The PDK used here is IHP SG13G2 with a modified .lib file: the timing, capacitance and power values were changed, while the .lef, .gds and wire RC files are unchanged. All results below are for the modified .lib, and differ from what the original PDK gives.

## src/rtl/decade_counter_pkg.sv

```systemverilog
// Shared constants and next-state helper for BCD digit counters.
// next_count wraps in both directions and recovers illegal states to 0.
package decade_counter_pkg;

  localparam int unsigned DEC_MODULUS = 10;
  localparam int unsigned DEC_WIDTH   = 4;

  function automatic int unsigned next_count(
    input int unsigned count,
    input logic        up,
    input int unsigned modulus
  );
    if (count >= modulus) return 0;
    if (up) return (count == modulus - 1) ? 0 : count + 1;
    return (count == 0) ? modulus - 1 : count - 1;
  endfunction

endpackage

```

## src/rtl/decade_counter_if.sv

```systemverilog
// Control/status bundle of one counter digit.
// master: drives en/up/clear/load/load_value; slave: drives count/tc.
interface decade_counter_if
  import decade_counter_pkg::*;
#(
  parameter int unsigned WIDTH = DEC_WIDTH
);

  logic             en;
  logic             up;
  logic             clear;
  logic             load;
  logic [WIDTH-1:0] load_value;
  logic [WIDTH-1:0] count;
  logic             tc;

  modport master (
    output en, up, clear, load, load_value,
    input  count, tc
  );

  modport slave (
    input  en, up, clear, load, load_value,
    output count, tc
  );

endinterface

```

## src/rtl/decade_counter.sv

```systemverilog
// Modulo-MODULUS up/down counter: clear > load > en > hold.
// Ports: clock, reset_n (async, active low), cnt (slave bundle).
module decade_counter
  import decade_counter_pkg::*;
#(
  parameter int unsigned MODULUS = DEC_MODULUS,
  parameter int unsigned WIDTH   = DEC_WIDTH
) (
  input  logic              clock,
  input  logic              reset_n,
  decade_counter_if.slave   cnt
);

  logic [WIDTH-1:0] count_q;
  logic [WIDTH-1:0] count_d;
  logic             at_max;
  logic             at_zero;

  assign at_max  = (count_q == WIDTH'(MODULUS - 1));
  assign at_zero = (count_q == '0);

  always_comb begin
    count_d = count_q;
    priority case (1'b1)
      cnt.clear: count_d = '0;
      // out-of-range load values are never stored
      cnt.load: count_d = (32'(cnt.load_value) >= MODULUS)
                          ? '0 : cnt.load_value;
      cnt.en: count_d = WIDTH'(next_count(32'(count_q),
                                          cnt.up, MODULUS));
      default: ;
    endcase
  end

  always_ff @(posedge clock or negedge reset_n) begin
    if (!reset_n) count_q <= '0;
    else          count_q <= count_d;
  end

  assign cnt.count = count_q;
  // illegal states match neither compare, so tc stays low there
  assign cnt.tc    = cnt.en & ((cnt.up & at_max) |
                               (~cnt.up & at_zero));

endmodule

```

## src/flat_wrapper.sv

```systemverilog
// flat-port wrapper written by rule: the top's interface ports become plain ports
module decade_counter_flat import decade_counter_pkg::*;
#(
  parameter int unsigned MODULUS = DEC_MODULUS,
  parameter int unsigned WIDTH   = DEC_WIDTH
)
  (clock, reset_n, cnt_en, cnt_up, cnt_clear, cnt_load, cnt_load_value, cnt_count, cnt_tc);
  decade_counter_if #(.WIDTH(WIDTH)) cnt_i ();
  input  logic clock;
  input  logic reset_n;
  input wire logic [$bits(cnt_i.en)-1:0] cnt_en;
  input wire logic [$bits(cnt_i.up)-1:0] cnt_up;
  input wire logic [$bits(cnt_i.clear)-1:0] cnt_clear;
  input wire logic [$bits(cnt_i.load)-1:0] cnt_load;
  input wire logic [$bits(cnt_i.load_value)-1:0] cnt_load_value;
  output wire logic [$bits(cnt_i.count)-1:0] cnt_count;
  output wire logic [$bits(cnt_i.tc)-1:0] cnt_tc;
  assign cnt_i.en = cnt_en;
  assign cnt_i.up = cnt_up;
  assign cnt_i.clear = cnt_clear;
  assign cnt_i.load = cnt_load;
  assign cnt_i.load_value = cnt_load_value;
  assign cnt_count = cnt_i.count;
  assign cnt_tc = cnt_i.tc;
  decade_counter #(.MODULUS(MODULUS), .WIDTH(WIDTH)) u_core (.clock(clock), .reset_n(reset_n), .cnt(cnt_i));
endmodule
```

## config.mk

```make
export PLATFORM = ihp-sg13g2
export DESIGN_NAME = decade_counter_flat
export DESIGN_NICKNAME = d
export VERILOG_FILES = /design/src/rtl/decade_counter_pkg.sv /design/src/rtl/decade_counter_if.sv /design/src/rtl/decade_counter.sv /design/src/flat_wrapper.sv
export SDC_FILE = /design/constraint.sdc
export NUM_CORES = 1
export LEC_CHECK = 0
export BUFFER_PORTS_ARGS = -buffer_cell sg13g2_buf_2
export CAP_MARGIN = 20
export CORE_AREA = 18 18 81 84
export CTS_CLUSTER_DIAMETER = 60
export CTS_CLUSTER_SIZE = 4
export DETAILED_ROUTE_END_ITERATION = 7
export DIE_AREA = 0 0 99 102
export LIB_FILES = /design/modified/sg13g2_stdcell_typ_1p20V_25C.lib
export SYNTH_ARGS = -nofsm -noshare
export SYNTH_HDL_FRONTEND = slang
export SYNTH_SLANG_ARGS = --single-unit
export TNS_END_PERCENT = 20
```

## constraint.sdc

```tcl
create_clock -name clock -period 1.35 [get_ports clock]
set_input_delay 0.27 -clock clock [delete_from_list [all_inputs] [get_ports clock]]
set_output_delay 0.27 -clock clock [all_outputs]
set_load 0.005 [all_outputs]
```

## ihp-sg13g2_excerpts/config.mk

```make
# From ihp-sg13g2/config.mk (excerpt)
# A value set with ?= is a default, which the design's own settings replace.
export DONT_USE_CELLS += \
sg13g2_lgcp_1 \
sg13g2_sighold \
sg13g2_slgcp_1 \
sg13g2_dfrbp_2
export CORE_MARGIN ?= 17.5
export PLACE_DENSITY ?= 0.65
export MIN_ROUTING_LAYER    ?= Metal2
export MAX_ROUTING_LAYER    ?= Metal5
```

## ihp-sg13g2_excerpts/tech.lef

```lef
# From ihp-sg13g2/lef/sg13g2_tech.lef (excerpt)
LAYER Metal2
  TYPE ROUTING ;
  DIRECTION VERTICAL ;
  PITCH 0.48 ;
  WIDTH 0.20 ;
END Metal2
LAYER Metal3
  TYPE ROUTING ;
  DIRECTION HORIZONTAL ;
  PITCH 0.42 ;
  WIDTH 0.20 ;
END Metal3
LAYER Metal4
  TYPE ROUTING ;
  DIRECTION VERTICAL ;
  PITCH 0.48 ;
  WIDTH 0.20 ;
END Metal4
LAYER Metal5
  TYPE ROUTING ;
  DIRECTION HORIZONTAL ;
  PITCH 0.42 ;
  WIDTH 0.20 ;
END Metal5
# From ihp-sg13g2/lef/sg13g2_stdcell.lef (excerpt)
SITE CoreSite
  CLASS CORE ;
  SIZE 0.48 BY 3.78 ;
END CoreSite
```

## ihp-sg13g2_excerpts/setRC.tcl

```tcl
# From ihp-sg13g2/setRC.tcl (excerpt)
# kohm/um and pF/um, for estimates until the routed wires are extracted.
set_layer_rc -layer Metal2 -resistance 2.53519E-03 -capacitance 1.69121E-04
set_layer_rc -layer Metal3 -resistance 1.54329E-03 -capacitance 1.82832E-04
set_layer_rc -layer Metal4 -resistance 6.31424E-04 -capacitance 1.66454E-04
set_layer_rc -layer Metal5 -resistance 6.84051E-04 -capacitance 8.57431E-05
set_wire_rc -signal -resistance 2.07259E-03 -capacitance 1.73072E-04
set_wire_rc -clock -resistance 2.48603E-03 -capacitance 1.44812E-04
```

## ihp-sg13g2_excerpts/modified/cells.lib

```liberty
/* modified .lib (not the original values) */
/* Excerpt of the modified library that the flow read. It holds, for a selection of cell families,
   the type with the most instances after synthesis (run 1). Some cells of the worst setup path
   after synthesis (run 1) are included. Some of that path's arcs have their delay table, with only
   the index points near the path's slews and loads. Of an arc's conditions, only those that set its
   delay on the path are kept. The other tables are samples, cut to their first index points.
   Everything else is left out. */
/* /design/modified/sg13g2_stdcell_typ_1p20V_25C.lib (modified) */
library (sg13g2_stdcell_typ_1p20V_25C) {
  delay_model : table_lookup;
  capacitive_load_unit (1,pf);
  leakage_power_unit : "1pW";
  time_unit : "1ns";
  voltage_unit : "1V";
  input_threshold_pct_fall : 50;
  input_threshold_pct_rise : 50;
  nom_voltage : 1.2;
  output_threshold_pct_fall : 50;
  output_threshold_pct_rise : 50;
  slew_lower_threshold_pct_fall : 20;
  slew_lower_threshold_pct_rise : 20;
  slew_upper_threshold_pct_fall : 80;
  slew_upper_threshold_pct_rise : 80;
  power_lut_template (POWER_7x7ds1) {
    variable_1 : input_transition_time;
    variable_2 : total_output_net_capacitance;
  }
  lu_table_template (TIMING_DELAY_7x7ds1) {
    variable_1 : input_net_transition;
    variable_2 : total_output_net_capacitance;
  }
  power_lut_template (passive_POWER_7x1ds1) {
    variable_1 : input_transition_time;
  }
  cell (sg13g2_a21oi_1) {
    area : 9.072;
    cell_leakage_power : 137.372;
    pin (Y) {
      direction : "output";
      function : "!((A1*A2)+B1)";
    }
    pin (A1) {
      direction : "input";
      capacitance : 0.00232072;
      rise_capacitance : 0.00229916;
      fall_capacitance : 0.00234228;
    }
    pin (A2) {
      direction : "input";
      capacitance : 0.00234811;
      rise_capacitance : 0.00238378;
      fall_capacitance : 0.00231243;
    }
    pin (B1) {
      direction : "input";
      capacitance : 0.00221628;
      rise_capacitance : 0.00227058;
      fall_capacitance : 0.002162;
    }
  }
  cell (sg13g2_a221oi_1) {
    area : 14.5152;
    pin (Y) {
      direction : "output";
      function : "!((A1*A2)+(B1*B2)+C1)";
      timing () {
        related_pin : "B1";
        timing_sense : negative_unate;
        timing_type : combinational;
        when : "(A1 * !A2 * B2 * !C1)";
        cell_fall (TIMING_DELAY_7x7ds1) {
          index_1 ("0.0186, 0.0966");
          index_2 ("0.001, 0.0234");
          values ( \
            "0.0580373, 0.17849", \
            "0.0980887, 0.232241" \
          );
        }
      }
    }
    pin (A1) {
      direction : "input";
      capacitance : 0.00228424;
      rise_capacitance : 0.00226476;
      fall_capacitance : 0.00230372;
    }
    pin (A2) {
      direction : "input";
      capacitance : 0.0023119;
      rise_capacitance : 0.00234909;
      fall_capacitance : 0.00227473;
    }
    pin (B1) {
      direction : "input";
      capacitance : 0.00225189;
      rise_capacitance : 0.00224548;
      fall_capacitance : 0.00225829;
    }
    pin (B2) {
      direction : "input";
      capacitance : 0.00232585;
      rise_capacitance : 0.00237564;
      fall_capacitance : 0.00227607;
    }
    pin (C1) {
      direction : "input";
      capacitance : 0.00219904;
      rise_capacitance : 0.00225869;
      fall_capacitance : 0.00213939;
    }
  }
  cell (sg13g2_and3_1) {
    area : 12.7008;
    cell_leakage_power : 105.597;
    pin (X) {
      direction : "output";
      function : "(A*B*C)";
      timing () {
        related_pin : "A";
        timing_sense : positive_unate;
        timing_type : combinational;
        cell_rise (TIMING_DELAY_7x7ds1) {
          index_1 ("0.0186, 0.0966, 0.174");
          index_2 ("0.001, 0.0234, 0.039");
          values ( \
            "0.0943954, 0.173783, 0.219945", \
            "0.127785, 0.207709, 0.254172", \
            "0.152091, 0.233627, 0.280114" \
          );
        }
      }
    }
    pin (A) {
      direction : "input";
      capacitance : 0.00253572;
      rise_capacitance : 0.0025286;
      fall_capacitance : 0.00254283;
    }
    pin (B) {
      direction : "input";
      capacitance : 0.00251441;
      rise_capacitance : 0.00255653;
      fall_capacitance : 0.00247229;
    }
    pin (C) {
      direction : "input";
      capacitance : 0.00252248;
      rise_capacitance : 0.00257661;
      fall_capacitance : 0.00246835;
    }
  }
  cell (sg13g2_buf_16) {
    area : 45.36;
    cell_leakage_power : 1149.87;
    pin (X) {
      direction : "output";
      function : "A";
      timing () {
        related_pin : "A";
        timing_sense : positive_unate;
        timing_type : combinational;
        cell_fall (TIMING_DELAY_7x7ds1) {
          index_1 ("0.0186, 0.0966, 0.174");
          index_2 ("0.001, 0.3744");
          values ( \
            "0.104784, 0.21507", \
            "0.166261, 0.278694", \
            "0.207078, 0.322902" \
          );
        }
      }
      internal_power () {
        related_pin : "A";
        rise_power (POWER_7x7ds1) {
          index_1 ("0.0186, 0.0966, 0.174");
          index_2 ("0.001, 0.3744");
          values ( \
            "0.0542031, 0.0603191", \
            "0.0533508, 0.0575958", \
            "0.0542191, 0.0566655" \
          );
        }
      }
    }
    pin (A) {
      direction : "input";
      capacitance : 0.0115939;
      rise_capacitance : 0.0117883;
      fall_capacitance : 0.0113995;
    }
  }
  cell (sg13g2_dfrbpq_1) {
    area : 48.9888;
    cell_leakage_power : 377.782;
    pin (Q) {
      direction : "output";
      function : "IQ";
      timing () {
        related_pin : "CLK";
        timing_sense : non_unate;
        timing_type : rising_edge;
        cell_rise (TIMING_DELAY_7x7ds1) {
          index_1 ("0.0186, 0.0966");
          index_2 ("0.001, 0.0234, 0.039");
          values ( \
            "0.143807, 0.203832, 0.243682", \
            "0.178372, 0.238926, 0.278883" \
          );
        }
      }
    }
    pin (CLK) {
      direction : "input";
      capacitance : 0.00252041;
      rise_capacitance : 0.00270211;
      fall_capacitance : 0.00230842;
      internal_power () {
        rise_power (passive_POWER_7x1ds1) {
          index_1 ("0.0186, 0.0966");
          values ( \
            "0.0082851, 0.00799537" \
          );
        }
      }
    }
    pin (D) {
      direction : "input";
      capacitance : 0.00129185;
      rise_capacitance : 0.00128267;
      fall_capacitance : 0.00130105;
    }
    pin (RESET_B) {
      direction : "input";
      capacitance : 0.00462886;
      rise_capacitance : 0.0046379;
      fall_capacitance : 0.00462133;
    }
    ff (IQ,IQN) {
      clear : "RESET_B'";
      clocked_on : "CLK";
      next_state : "D";
    }
  }
  cell (sg13g2_inv_1) {
    area : 5.4432;
    cell_leakage_power : 52.2927;
    pin (Y) {
      direction : "output";
      function : "!(A)";
      timing () {
        related_pin : "A";
        timing_sense : negative_unate;
        timing_type : combinational;
        cell_rise (TIMING_DELAY_7x7ds1) {
          index_1 ("0.0186, 0.0966, 0.174");
          index_2 ("0.001, 0.0234, 0.039");
          values ( \
            "0.0207703, 0.0857459, 0.129418", \
            "0.0402317, 0.128653, 0.174065", \
            "0.0499539, 0.16264, 0.213349" \
          );
        }
      }
    }
    pin (A) {
      direction : "input";
      capacitance : 0.00197854;
      rise_capacitance : 0.00201425;
      fall_capacitance : 0.00194284;
    }
  }
  cell (sg13g2_nand3_1) {
    area : 9.072;
    cell_leakage_power : 68.0041;
    pin (Y) {
      direction : "output";
      function : "!(A*B*C)";
      timing () {
        related_pin : "A";
        timing_sense : negative_unate;
        timing_type : combinational;
        cell_rise (TIMING_DELAY_7x7ds1) {
          index_1 ("0.0186, 0.0966");
          index_2 ("0.001, 0.0234");
          values ( \
            "0.0366346, 0.127824", \
            "0.0704907, 0.189286" \
          );
        }
      }
    }
    pin (A) {
      direction : "input";
      capacitance : 0.0024478;
      rise_capacitance : 0.00247838;
      fall_capacitance : 0.00241723;
    }
    pin (B) {
      direction : "input";
      capacitance : 0.00255807;
      rise_capacitance : 0.00264767;
      fall_capacitance : 0.00246846;
    }
    pin (C) {
      direction : "input";
      capacitance : 0.00253229;
      rise_capacitance : 0.00263521;
      fall_capacitance : 0.00242938;
    }
  }
  cell (sg13g2_nor4_1) {
    area : 10.8864;
    cell_leakage_power : 67.838;
    pin (Y) {
      direction : "output";
      function : "!(A+B+C+D)";
      timing () {
        related_pin : "A";
        timing_sense : negative_unate;
        timing_type : combinational;
        cell_rise (TIMING_DELAY_7x7ds1) {
          index_1 ("0.0186, 0.0966");
          index_2 ("0.001, 0.0234");
          values ( \
            "0.132092, 0.436166", \
            "0.160924, 0.465887" \
          );
        }
      }
    }
    pin (A) {
      direction : "input";
      capacitance : 0.00209072;
      rise_capacitance : 0.00206668;
      fall_capacitance : 0.00211476;
    }
    pin (B) {
      direction : "input";
      capacitance : 0.0021021;
      rise_capacitance : 0.00209571;
      fall_capacitance : 0.00210848;
    }
    pin (C) {
      direction : "input";
      capacitance : 0.00208063;
      rise_capacitance : 0.00209032;
      fall_capacitance : 0.00207094;
    }
    pin (D) {
      direction : "input";
      capacitance : 0.00198281;
      rise_capacitance : 0.00204712;
      fall_capacitance : 0.00191851;
    }
  }
  cell (sg13g2_o21ai_1) {
    area : 9.072;
    cell_leakage_power : 97.5128;
    pin (Y) {
      direction : "output";
      function : "!((A1+A2)*B1)";
      timing () {
        related_pin : "A1";
        timing_sense : negative_unate;
        timing_type : combinational;
        cell_rise (TIMING_DELAY_7x7ds1) {
          index_1 ("0.0186, 0.0966");
          index_2 ("0.001, 0.0234");
          values ( \
            "0.102267, 0.342149", \
            "0.145883, 0.391729" \
          );
        }
      }
      timing () {
        related_pin : "A2";
        timing_sense : negative_unate;
        timing_type : combinational;
        cell_rise (TIMING_DELAY_7x7ds1) {
          index_1 ("0.0186, 0.0966, 0.174");
          index_2 ("0.001, 0.0234");
          values ( \
            "0.0894802, 0.331037", \
            "0.134483, 0.385548", \
            "0.166069, 0.438796" \
          );
        }
      }
      internal_power () {
        related_pin : "B1";
        rise_power (POWER_7x7ds1) {
          index_1 ("0.0186, 0.0966");
          index_2 ("0.001, 0.0234");
          values ( \
            "0.00239933, 0.00312693", \
            "0.00218205, 0.00279254" \
          );
        }
      }
    }
    pin (A1) {
      direction : "input";
      capacitance : 0.00279839;
      rise_capacitance : 0.00287527;
      fall_capacitance : 0.0027215;
    }
    pin (A2) {
      direction : "input";
      capacitance : 0.0027727;
      rise_capacitance : 0.00292786;
      fall_capacitance : 0.00261754;
    }
    pin (B1) {
      direction : "input";
      capacitance : 0.00266399;
      rise_capacitance : 0.00273868;
      fall_capacitance : 0.0025893;
    }
  }
  cell (sg13g2_or2_1) {
    area : 9.072;
    cell_leakage_power : 87.3202;
    pin (X) {
      direction : "output";
      function : "(A+B)";
      timing () {
        related_pin : "A";
        timing_sense : positive_unate;
        timing_type : combinational;
        cell_fall (TIMING_DELAY_7x7ds1) {
          index_1 ("0.0186, 0.0966");
          index_2 ("0.001, 0.0234");
          values ( \
            "0.113129, 0.191999", \
            "0.148947, 0.228821" \
          );
        }
      }
    }
    pin (A) {
      direction : "input";
      capacitance : 0.00202437;
      rise_capacitance : 0.00201663;
      fall_capacitance : 0.00203212;
    }
    pin (B) {
      direction : "input";
      capacitance : 0.00188364;
      rise_capacitance : 0.00192615;
      fall_capacitance : 0.00184112;
    }
  }
  cell (sg13g2_xnor2_1) {
    area : 14.5152;
    cell_leakage_power : 171.395;
    pin (Y) {
      direction : "output";
      function : "!(A^B)";
      timing () {
        related_pin : "A";
        timing_sense : non_unate;
        timing_type : combinational;
        cell_rise (TIMING_DELAY_7x7ds1) {
          index_1 ("0.0186, 0.0966");
          index_2 ("0.001, 0.0234, 0.039");
          values ( \
            "0.0500444, 0.171502, 0.254239", \
            "0.0753828, 0.201096, 0.284169" \
          );
        }
      }
    }
    pin (A) {
      direction : "input";
      capacitance : 0.00466609;
      rise_capacitance : 0.00469363;
      fall_capacitance : 0.00463854;
    }
    pin (B) {
      direction : "input";
      capacitance : 0.0042233;
      rise_capacitance : 0.00424098;
      fall_capacitance : 0.00420562;
    }
  }
}
```

# results with the modified .lib
# Use of the excerpt's cells after synthesis (run 1)
[synth_cells_by_type]
columns = ["cell_type", "n", "area_um2"]
rows = [
  ["o21ai_1", 10, 90.7],
  ["inv_1", 5, 27.2],
  ["dfrbpq_1", 4, 196.0],
  ["nor4_1", 4, 43.5],
  ["a21oi_1", 4, 36.3],
  ["nand3_1", 3, 27.2],
  ["buf_16", 2, 90.7],
  ["a221oi_1", 2, 29.0],
  ["and3_1", 2, 25.4],
  ["xnor2_1", 1, 14.5],
  ["or2_1", 1, 9.1],
  ["types not in the excerpt (10)", 20, 199.6],
  ["all cells", 58, 789.3],
]

# Cell delays on the worst setup path before layout (run 1)
# OpenSTA, ideal clock, no wires.
[synth_launch]
kind = "input -> register"
input_arrival_ns = 0.2700
[synth_arcs]
columns = ["cell_type", "arc", "edge_in_out", "in_slew_ns", "load_pF", "arc_delay_ns"]
rows = [
  ["buf_16", "A->X", "fall->fall", 0.0000, 0.0244, 0.0970],
  ["or2_1", "A->X", "fall->fall", 0.0331, 0.0046, 0.1325],
  ["o21ai_1", "A2->Y", "fall->rise", 0.0401, 0.0022, 0.1154],
  ["a221oi_1", "B1->Y", "rise->fall", 0.0955, 0.0027, 0.1078],
  ["o21ai_1", "A1->Y", "fall->rise", 0.0956, 0.0013, 0.1484],
]
[synth_path_end]
arrival_ns = 0.8712
required_ns = 1.2238
setup_slack_ns = 0.3526

# results with the modified .lib
==> results of run 1 <==
worst max path at each step:
stage               slack [ns]                   to  cells past startpoint
finish                    0.13               cnt_tc                      3
global route              0.02               cnt_tc                      4
CTS                       0.12               cnt_tc                      3
detailed placement        0.10  u_core.cnt.count[1]                      6
global placement          0.12  u_core.cnt.count[1]                      6
floorplan                 0.35  u_core.cnt.count[1]                      5
power by group through the flow:
stage | registers [mW] | clock network (mW) | logic [mW]
finish | 0.133 | 0.0569 | 0.0603
detailed placement | 0.135 | 0 | 0.0596
global route | 0.135 | 0.0641 | 0.0694
CTS | 0.133 | 0.0584 | 0.0603
floorplan | 0.131 | 0 | 0.0497
global placement | 0.135 | 0 | 0.0600
final cells by class:
| class | instances | area, sq um | area share, % |
|---|---|---|---|
| timing repair buffer | 20 | 171 | 19.9 |
| sequential | 4 | 196 | 22.8 |
| multi-input combinational | 44 | 437 | 51.0 |
| clock buffer | 3 | 27.2 | 3.17 |
| inverter | 5 | 27.2 | 3.17 |
cell usage after synthesis:
| master | instances |
|---|---|
| a21o_1 | 1 |
| a21oi_1 | 4 |
| a221oi_1 | 2 |
| and2_1 | 2 |
| and3_1 | 2 |
| buf_16 | 2 |
| buf_2 | 1 |
| buf_4 | 2 |
| dfrbpq_1 | 4 |
| inv_1 | 5 |
| nand2_1 | 2 |
| nand3_1 | 3 |
| nand3b_1 | 2 |
| nor2_1 | 4 |
| nor2b_1 | 1 |
| nor3_1 | 4 |
| nor3_2 | 1 |
| nor4_1 | 4 |
| o21ai_1 | 10 |
| or2_1 | 1 |
| xnor2_1 | 1 |
per-layer routing:
metal | track usage [%] | share of wire [%] | vias to the layer above
Metal1 | - | - | 249
Metal2 | 6.63 | 52 | 195
Metal3 | 3.83 | 45 | 19
Metal4 | 0 | 3.6 | 0
Metal5 | 0 | 0 | -
cells by family (layout without fill, tap and decap cells):
| kind of cell | count (synthesis) | after routing |
|---|---|---|
| DFF | 4 | 4 |
| and+or+nand+nor | 26 | 26 |
| AOI/OAI and AO/OA | 17 | 17 |
| buffers and inverters | 10 | 28 |
| xor gates and xnor gates | 1 | 1 |
==> impl_metrics.yaml, run 1 <==
status:
  outcome: "finished clean"
power:
  clkPwrFrac_pct: 22.7
  switching_share_pct: 24.7
  p_leak_nw: 196
  internal_power_uw: 188
  irDropWorstVdd_v: 0.000346
  cellPowerDensity_nw_per_um2: 292
  total_power_uw: 251
  p_seq_share_pct: 53.2
  combPwrFrac_pct: 24.0
  power.switching_uw: 62.0
finish:
  design_area_sq_um: 858
  syn_to_final_growth_pct: 8.74
  final_core_util_pct: 21.4
  largest_reg_flops: 4
  antennaDiodeCount: 0
  finalNonFillerCells: 76
  final_common_cell: "buf_2"
  layout.nets: 88
  num-fill-cells: 300
  most-common-layout-cells: "buf_2, o21ai_1, buf_1, inv_1"
  drive_above_1_share_pct: 23.7
clocking:
  cts.path.max_buffers: 2
  clk_latency_ns: 0.23
  cts-hold-fix-buffers: 0
  postCtsResizedCells: 0
  cts_tree: "built"
  postCtsSetupBuffers: 0
  clkTransAtPathRegs_ns: 0.05
  clkSinkCount: 4
  root_buffer: "buf_2"
  cts-buffers-inserted: 3
  cts_max_level: 1
detailed_routing:
  dr.first_iter.drc_count: 106
  wl_metal3_um: 735
  wl_metal2_um: 849
  wl_per_cell_um: 21.6
  avgViaCountPerCell: 6.09
  wl_metal4_um: 59
  drt_first_pass_iters: 4
  via_count: 463
  drt_wl_total_mm: 1.64
  drtAntennaViolNets: 0
  drc_errors: 0
yosys:
  synth-simple-area-share_pct: 32.2
  synth.area.top_cells: "dfrbpq_1, buf_16, o21ai_1, nor4_1, a21oi_1"
  synth_compound_area_share_pct: 21.4
  ys_seq_area_share_pct: 24.8
  yosysTopAreaCell: "dfrbpq_1"
  yosysTopAreaCellShare_pct: 24.8
  synth_comb_area_leader: "simple AND/OR/NAND/NOR gates"
  yosysWarnings: 1
  syn-num-nets: 68
  synthMuxAreaShare_pct: 0
  syn_inst: 58
  ys_ff_latch: 4
  synth.avg_cell_area_sq_um: 13.6
  synth-xor-area-share_pct: 1.84
  synth_area_sq_um: 789
  ys_types: 21
sta:
  timing.hold.ws_ns: 0.248
  min_period_ns: 1.22
  maxSlewHeadroom_pct: 92.6
  tightest_slew_ns: 0.184
  fin_tns_setup_ns: 0
  hold_violations: 0
  fin_crit_sh_pct: 90.6
  finalMaxSlewViolations: 0
  fmax_mhz: 818
  drv_fanout: 0
  layout_setup_ws_ns: 0.127
  rsz0062_at_grt: "false"
  setup_viol: 0
  worst_clock_skew_ns: 0.000423
floorplan:
  rows: 17
  taps: 0
  initial_core_util_pct: 19.7
  io_pins: 15
  dieArea_sq_um: 10100
  die_h_um: 102
  die_w_um: 99
  core_sq_um: 4010
placed_design:
  portBuffers: 14
  placed_cell_area_sq_um: 831
  gp_congestion: 0.509
  dp.cells: 73
  dp_hpwl_mm: 1.33
  place_ws_ns: 0.102
worst_setup_path:
  crit_start: "u_core.cnt.count[1]"
  path_delay_family: "buffers and inverters"
  r2r_end: "u_core.cnt.count[1]"
  path_cells: "buf_1 -> nor4_1 -> buf_2"
  path_class: "flop to output pin"
  endpoint_kind: "output pin"
  cp.required_ns: 1.08
  ff2ff_path_depth: 5
  ff2ff_setup_slack_ns: 0.23
  arrival_ns: 0.95
  critPathBufInv: 2
  cp_max_fo: 8
  cpMaxStageDelayCell: "dfrbpq_1"
  timing.rr.start: "u_core.cnt.count[1]"
  critPathLaunchType: "flop"
  critPathMaxStageDelay_ns: 0.22
grt:
  grt.total_usage_pct: 2.54
  antenna_found_initial: 0
  grt_start_max_net_pins: 9
  grt_overflow: 0
  grt_first_pass_wirelength_mm: 2.75
  grt_pass1_vias: 448
worst_hold_path:
  min_to: "u_core.cnt.count[0]"
  hold_path_class: "input port to flop"
  hold_path_depth: 2
  hp-start: "cnt_clear"
flow_run:
  cap_violations: 0
Note: power is estimated with default switching activity, not from simulation.
==> run 2, diff against run 1 <==
--- a/config.mk
+++ b/config.mk
@@ -5,6 +5,7 @@
 export SDC_FILE = /design/constraint.sdc
 export NUM_CORES = 1
 export LEC_CHECK = 0
+export ABC_AREA = 1
 export BUFFER_PORTS_ARGS = -buffer_cell sg13g2_buf_2
 export CAP_MARGIN = 20
 export CORE_AREA = 18 18 81 84
==> constraint.sdc (replaced) <==
create_clock -name clock -period 1.05 [get_ports clock]
set_input_delay 0.21 -clock clock [delete_from_list [all_inputs] [get_ports clock]]
set_output_delay 0.21 -clock clock [all_outputs]
set_load 0.005 [all_outputs]
# results with the modified .lib
==> run 2 against run 1 <==
Worst setup slack worse by 0.22 ns. The flow now finishes with violations (setup timing). Critical path depth is 3 higher. Worst hold slack worse by 0.038 ns. Synthesized cell count is 24% higher. Count of clock-buffer cells in the layout stayed put. Final area is 19% higher. Clock power is 37% higher. Total power is 51% higher. Critical endpoint unchanged. Highest routed layer unchanged.
==> impl_metrics.yaml, run 2 <==
placed_design:
  dp_hpwl_mm: 1.37
  placed_cell_area_sq_um: 907
  portBuffers: 14
  dp.cells: 85
  gp_congestion: 0.453
  place_ws_ns: 0.0694
grt:
  grt_first_pass_wirelength_mm: 2.91
  antenna_found_initial: 0
  grt_pass1_vias: 501
  grt_overflow: 0
  grt.total_usage_pct: 2.69
  grt_start_max_net_pins: 9
power:
  irDropWorstVdd_v: 0.00179
  combPwrFrac_pct: 32.2
  p_seq_share_pct: 47.1
  switching_share_pct: 28.5
  p_leak_nw: 184
  cellPowerDensity_nw_per_um2: 369
  power.switching_uw: 108
  internal_power_uw: 270
  clkPwrFrac_pct: 20.7
clocking:
  cts-buffers-inserted: 3
  cts_tree: "built"
  cts-hold-fix-buffers: 0
  cts_max_level: 1
  root_buffer: "buf_2"
  clk_latency_ns: 0.24
  clkSinkCount: 4
  cts.path.max_buffers: 2
  clkTransAtPathRegs_ns: 0.05
detailed_routing:
  drt_first_pass_iters: 4
  drt_wl_total_mm: 1.77
  wl_per_cell_um: 18.2
  via_count: 477
  dr.first_iter.drc_count: 24
  drc_errors: 0
  drtAntennaViolNets: 0
  avgViaCountPerCell: 4.92
floorplan:
  die_w_um: 99
  die_h_um: 102
  initial_core_util_pct: 20.0
  io_pins: 15
  rows: 17
  taps: 0
  dieArea_sq_um: 10100
  core_sq_um: 4010
sta:
  timing.hold.ws_ns: 0.210
  tightest_slew_ns: 0.236
  rsz0062_at_grt: "true"
  fin_crit_sh_pct: 109
  layout_setup_ws_ns: -0.0944
  hold_violations: 0
  maxSlewHeadroom_pct: 90.6
  fmax_mhz: 874
  setup_viol: 4
  finalMaxSlewViolations: 0
  worst_clock_skew_ns: 0.00387
  min_period_ns: 1.14
  drv_fanout: 0
status:
  outcome: "finished, violations left"
  failed_checks: "setup timing"
worst_setup_path:
  critPathBufInv: 2
  path_cells: "nor2_2 -> inv_2 -> nor3_2 -> nor2_2 -> nor3_2 -> buf_2"
  path_class: "flop to output pin"
  cpMaxStageDelayCell: "dfrbpq_2"
  endpoint_kind: "output pin"
  critPathMaxStageDelay_ns: 0.19
  arrival_ns: 0.93
  path_delay_family: "simple AND/OR/NAND/NOR gates"
  ff2ff_path_depth: 11
  cp_max_fo: 4
  critPathLaunchType: "flop"
  timing.rr.start: "u_core.cnt.count[0]"
  cp.required_ns: 0.84
  r2r_end: "u_core.cnt.count[3]"
  ff2ff_setup_slack_ns: -0.07
yosys:
  synth.avg_cell_area_sq_um: 11.2
  synth.most_common_cell: "inv_1"
  ys_top_cells_by_count: "inv_1, nor2_1, nor3_1"
  synth_area_sq_um: 804
  ys_seq_area_share_pct: 24.4
  ys_ff_latch: 4
  synth_ff_type: "dfrbpq_1"
  yosysTopAreaCellShare_pct: 24.4
  ys_types: 16
  syn_inst: 72
  yosysTopAreaCell: "dfrbpq_1"
  yosysWarnings: 1
  syn-num-nets: 82
  synth.area.top_cells: "dfrbpq_1, inv_1, nor2_1, nor3_1, nor2_2"
finish:
  largest_reg_flops: 4
  final_common_cell: "buf_2"
  syn_to_final_growth_pct: 27.3
  layout.nets: 109
  most-common-layout-cells: "buf_2, inv_1, buf_1, nor2_1"
  finalNonFillerCells: 97
  design_area_sq_um: 1020
  drive_above_1_share_pct: 42.3
  antennaDiodeCount: 0
  num-fill-cells: 300
worst_hold_path:
  hold_path_class: "input port to async pin"
flow_run:
  cap_violations: 0
[run 2: what timing repair did]
item                                    in CTS  in global routing
gates cloned                                 0                  0
resized for setup                            8                  0
endpoints found under the setup margin       1                  5
setup buffers                                4                  5
pin swaps                                    0                  2
[run 2: cell type report]
| class | instances | area (sq um) | share of cell area [%] |
|---|---|---|---|
| Multi-Input combinational cell | 49 | 495 | 48.4 |
| Sequential cell | 4 | 203 | 19.9 |
| Timing Repair Buffer | 23 | 192 | 18.8 |
| Inverter | 18 | 105 | 10.3 |
| Clock buffer | 3 | 27.2 | 2.66 |
[run 2: power by group through the flow]
stage | Clock [mW] | Sequential [mW] | Combinational [mW]
2_1_floorplan | 0 | 0.176 | 0.0747
3_3_place_gp | 0 | 0.180 | 0.101
3_5_place_dp | 0 | 0.180 | 0.103
4_1_cts | 0.0820 | 0.177 | 0.114
5_1_grt | 0.0919 | 0.179 | 0.140
6_report | 0.0781 | 0.178 | 0.122
[run 2: how the worst max path moves through the flow]
stage                         from             endpoint  slack, ns  cells after the start
2_1_floorplan  u_core.cnt.count[3]  u_core.cnt.count[3]       0.18                     12
3_3_place_gp   u_core.cnt.count[3]               cnt_tc       0.10                      5
3_5_place_dp   u_core.cnt.count[0]               cnt_tc       0.07                      6
4_1_cts        u_core.cnt.count[0]               cnt_tc      -0.09                      6
5_1_grt        u_core.cnt.count[1]               cnt_tc      -0.20                      6
6_report       u_core.cnt.count[1]               cnt_tc      -0.09                      6
[run 2: metrics by stage]
stage          power [mW]  setup TNS (ns)  util, %
4_1_cts             0.374          -0.173     24.6
5_1_grt             0.411          -0.774     25.5
3_5_place_dp        0.283               0     22.6
3_3_place_gp        0.281               0     22.6
2_1_floorplan       0.251               0        -
6_report            0.378          -0.233     25.5
[run 2: cells by family (layout without fill, tap and decap cells)]
group | after synthesis | after routing | synth area share, %
buffers and inverters | 19 | 44 | 15.8
xor gates and xnor gates | 3 | 3 | 5.42
and+or+nand+nor | 40 | 40 | 47.4
DFF | 4 | 4 | 24.4
AOI/OAI and AO/OA | 6 | 6 | 6.99
[run 2: per-layer routing]
layer   GRT usage, %  part of all wire (%)  routed length (um)
Metal2          8.60                    72                1270
Metal3          2.79                    27                 481
Metal4             0                  0.85                  15
Metal5             0                     0                   0
==> run 3, diff against run 2 <==
==> constraint.sdc (replaced) <==
create_clock -name clock -period 1.03 [get_ports clock]
set_input_delay 0.206 -clock clock [delete_from_list [all_inputs] [get_ports clock]]
set_output_delay 0.206 -clock clock [all_outputs]
set_load 0.005 [all_outputs]
# results with the modified .lib
==> run 3 against run 2 <==
The flow still finishes with violations (setup timing). Utilization grew 1.1 points. Sequential cell count is the same. Clock power decreased by 3.2%. Combinational power is 7% higher. Critical path type unchanged. Largest cell class unchanged.
==> impl_metrics.yaml, run 3 (synthesized netlist as in run 2, its figures left out) <==
status:
  outcome: "finished, violations left"
  failed_checks: "setup timing"
clocking:
  cts-buffers-inserted: 3
  cts_max_level: 1
  cts.path.max_buffers: 2
  clkTransAtPathRegs_ns: 0.05
  clkSinkCount: 4
  cts_tree: "built"
  root_buffer: "buf_2"
  cts-hold-fix-buffers: 0
  clk_latency_ns: 0.23
worst_setup_path:
  critPathLaunchType: "flop"
  arrival_ns: 0.91
  endpoint_kind: "output pin"
  ff2ff_setup_slack_ns: -0.03
  path_cells: "nor2_2 -> inv_2 -> nor3_2 -> nor2_2 -> nor3_2 -> buf_2"
  critPathMaxStageDelay_ns: 0.19
  cp.required_ns: 0.82
  path_class: "flop to output pin"
  cpMaxStageDelayCell: "dfrbpq_2"
  cp_max_fo: 5
detailed_routing:
  drtAntennaViolNets: 0
  via_count: 488
  avgViaCountPerCell: 4.88
  drt_first_pass_iters: 4
  dr.first_iter.drc_count: 35
  drt_wl_total_mm: 1.85
  drc_errors: 0
  wl_per_cell_um: 18.5
floorplan:
  io_pins: 15
  initial_core_util_pct: 20.0
  taps: 0
  core_sq_um: 4010
  die_h_um: 102
  die_w_um: 99
  dieArea_sq_um: 10100
  rows: 17
placed_design:
  dp_hpwl_mm: 1.44
  gp_congestion: 0.453
  placed_cell_area_sq_um: 907
  dp.cells: 85
  place_ws_ns: 0.0439
  portBuffers: 14
power:
  cellPowerDensity_nw_per_um2: 362
  power.switching_uw: 107
  irDropWorstVdd_v: 0.00349
  switching_share_pct: 27.7
  internal_power_uw: 279
  p_seq_share_pct: 46.6
  combPwrFrac_pct: 33.9
  p_leak_nw: 183
  clkPwrFrac_pct: 19.6
  total_power_uw: 386
finish:
  layout.nets: 112
  most-common-layout-cells: "buf_2, inv_1, buf_1, nor2_1"
  antennaDiodeCount: 0
  drive_above_1_share_pct: 44.0
  largest_reg_flops: 4
  final_common_cell: "buf_2"
  num-fill-cells: 294
  design_area_sq_um: 1070
  finalNonFillerCells: 100
  final_core_util_pct: 26.6
  syn_to_final_growth_pct: 32.7
worst_hold_path:
  hold_path_class: "input port to async pin"
grt:
  grt_overflow: 0
  grt.total_usage_pct: 2.75
  grt_start_max_net_pins: 8
  grt_first_pass_wirelength_mm: 3.02
  antenna_found_initial: 0
  grt_pass1_vias: 478
sta:
  timing.hold.ws_ns: 0.217
  tightest_slew_ns: 0.217
  setup_viol: 4
  worst_clock_skew_ns: 0.000553
  finalMaxSlewViolations: 0
  drv_fanout: 0
  layout_setup_ws_ns: -0.0848
  rsz0062_at_grt: "true"
  fmax_mhz: 897
  min_period_ns: 1.11
  fin_crit_sh_pct: 108
  maxSlewHeadroom_pct: 91.4
  hold_violations: 0
  fin_tns_setup_ns: -0.145
flow_run:
  cap_violations: 0
-- run 3: changes by cell type in the layout (fill, tap and decap cells not counted), sizes merged --
cell,delta
buf,+3
-- run 3: path summary, 6_finish.rpt --
path	startpoint	end	depth (start not counted)
min in group clock	cnt_clear	u_core.cnt.count[0]	4
max	u_core.cnt.count[0]	cnt_tc	6
max in group asynchronous	reset_n	u_core.cnt.count[3]	1
min reg2reg	u_core.cnt.count[0]	u_core.cnt.count[0]	3
max reg2reg	u_core.cnt.count[0]	u_core.cnt.count[3]	11
min	reset_n	u_core.cnt.count[2]	1
-- run 3: timing repair --
action                                  in CTS  in global routing
resized for setup                           11                  1
pin swaps                                    1                  1
endpoints found under the setup margin       1                  4
setup buffers                                6                  6
endpoints found under the hold margin        0                  0
-- run 3: final cells by class --
cell class                 instances  area [sq um]  area share [%]
clock buffer                       3          27.2            2.55
inverter                          18           105            9.86
multi-input combinational         49           499            46.8
sequential                         4           203            19.0
timing repair buffer              26           232            21.8
-- run 3: routing by layer --
| layer | up-vias | wire length [um] | track usage, % |
|---|---|---|---|
| Metal1 | 276 | - | - |
| Metal2 | 198 | 1350 | 9.40 |
| Metal3 | 14 | 463 | 2.38 |
| Metal4 | 0 | 32 | 0 |
| Metal5 | - | 0 | 0 |
-- run 3: power groups by stage --
stage                     registers (mW)  logic (mW)  clock network, mW
after global routing               0.181       0.148             0.0864
after detailed placement           0.184       0.105                  0
after CTS                          0.180       0.123             0.0787
after global placement             0.183       0.103                  0
final                              0.180       0.131             0.0756
after floorplan                    0.179      0.0762                  0
-- run 3: critical path: cells and delay by family, from the launching register on --
kind	cells	cell delay (ns)
flops	1	0.19
simple gates	4	0.30
buf+inv	2	0.18
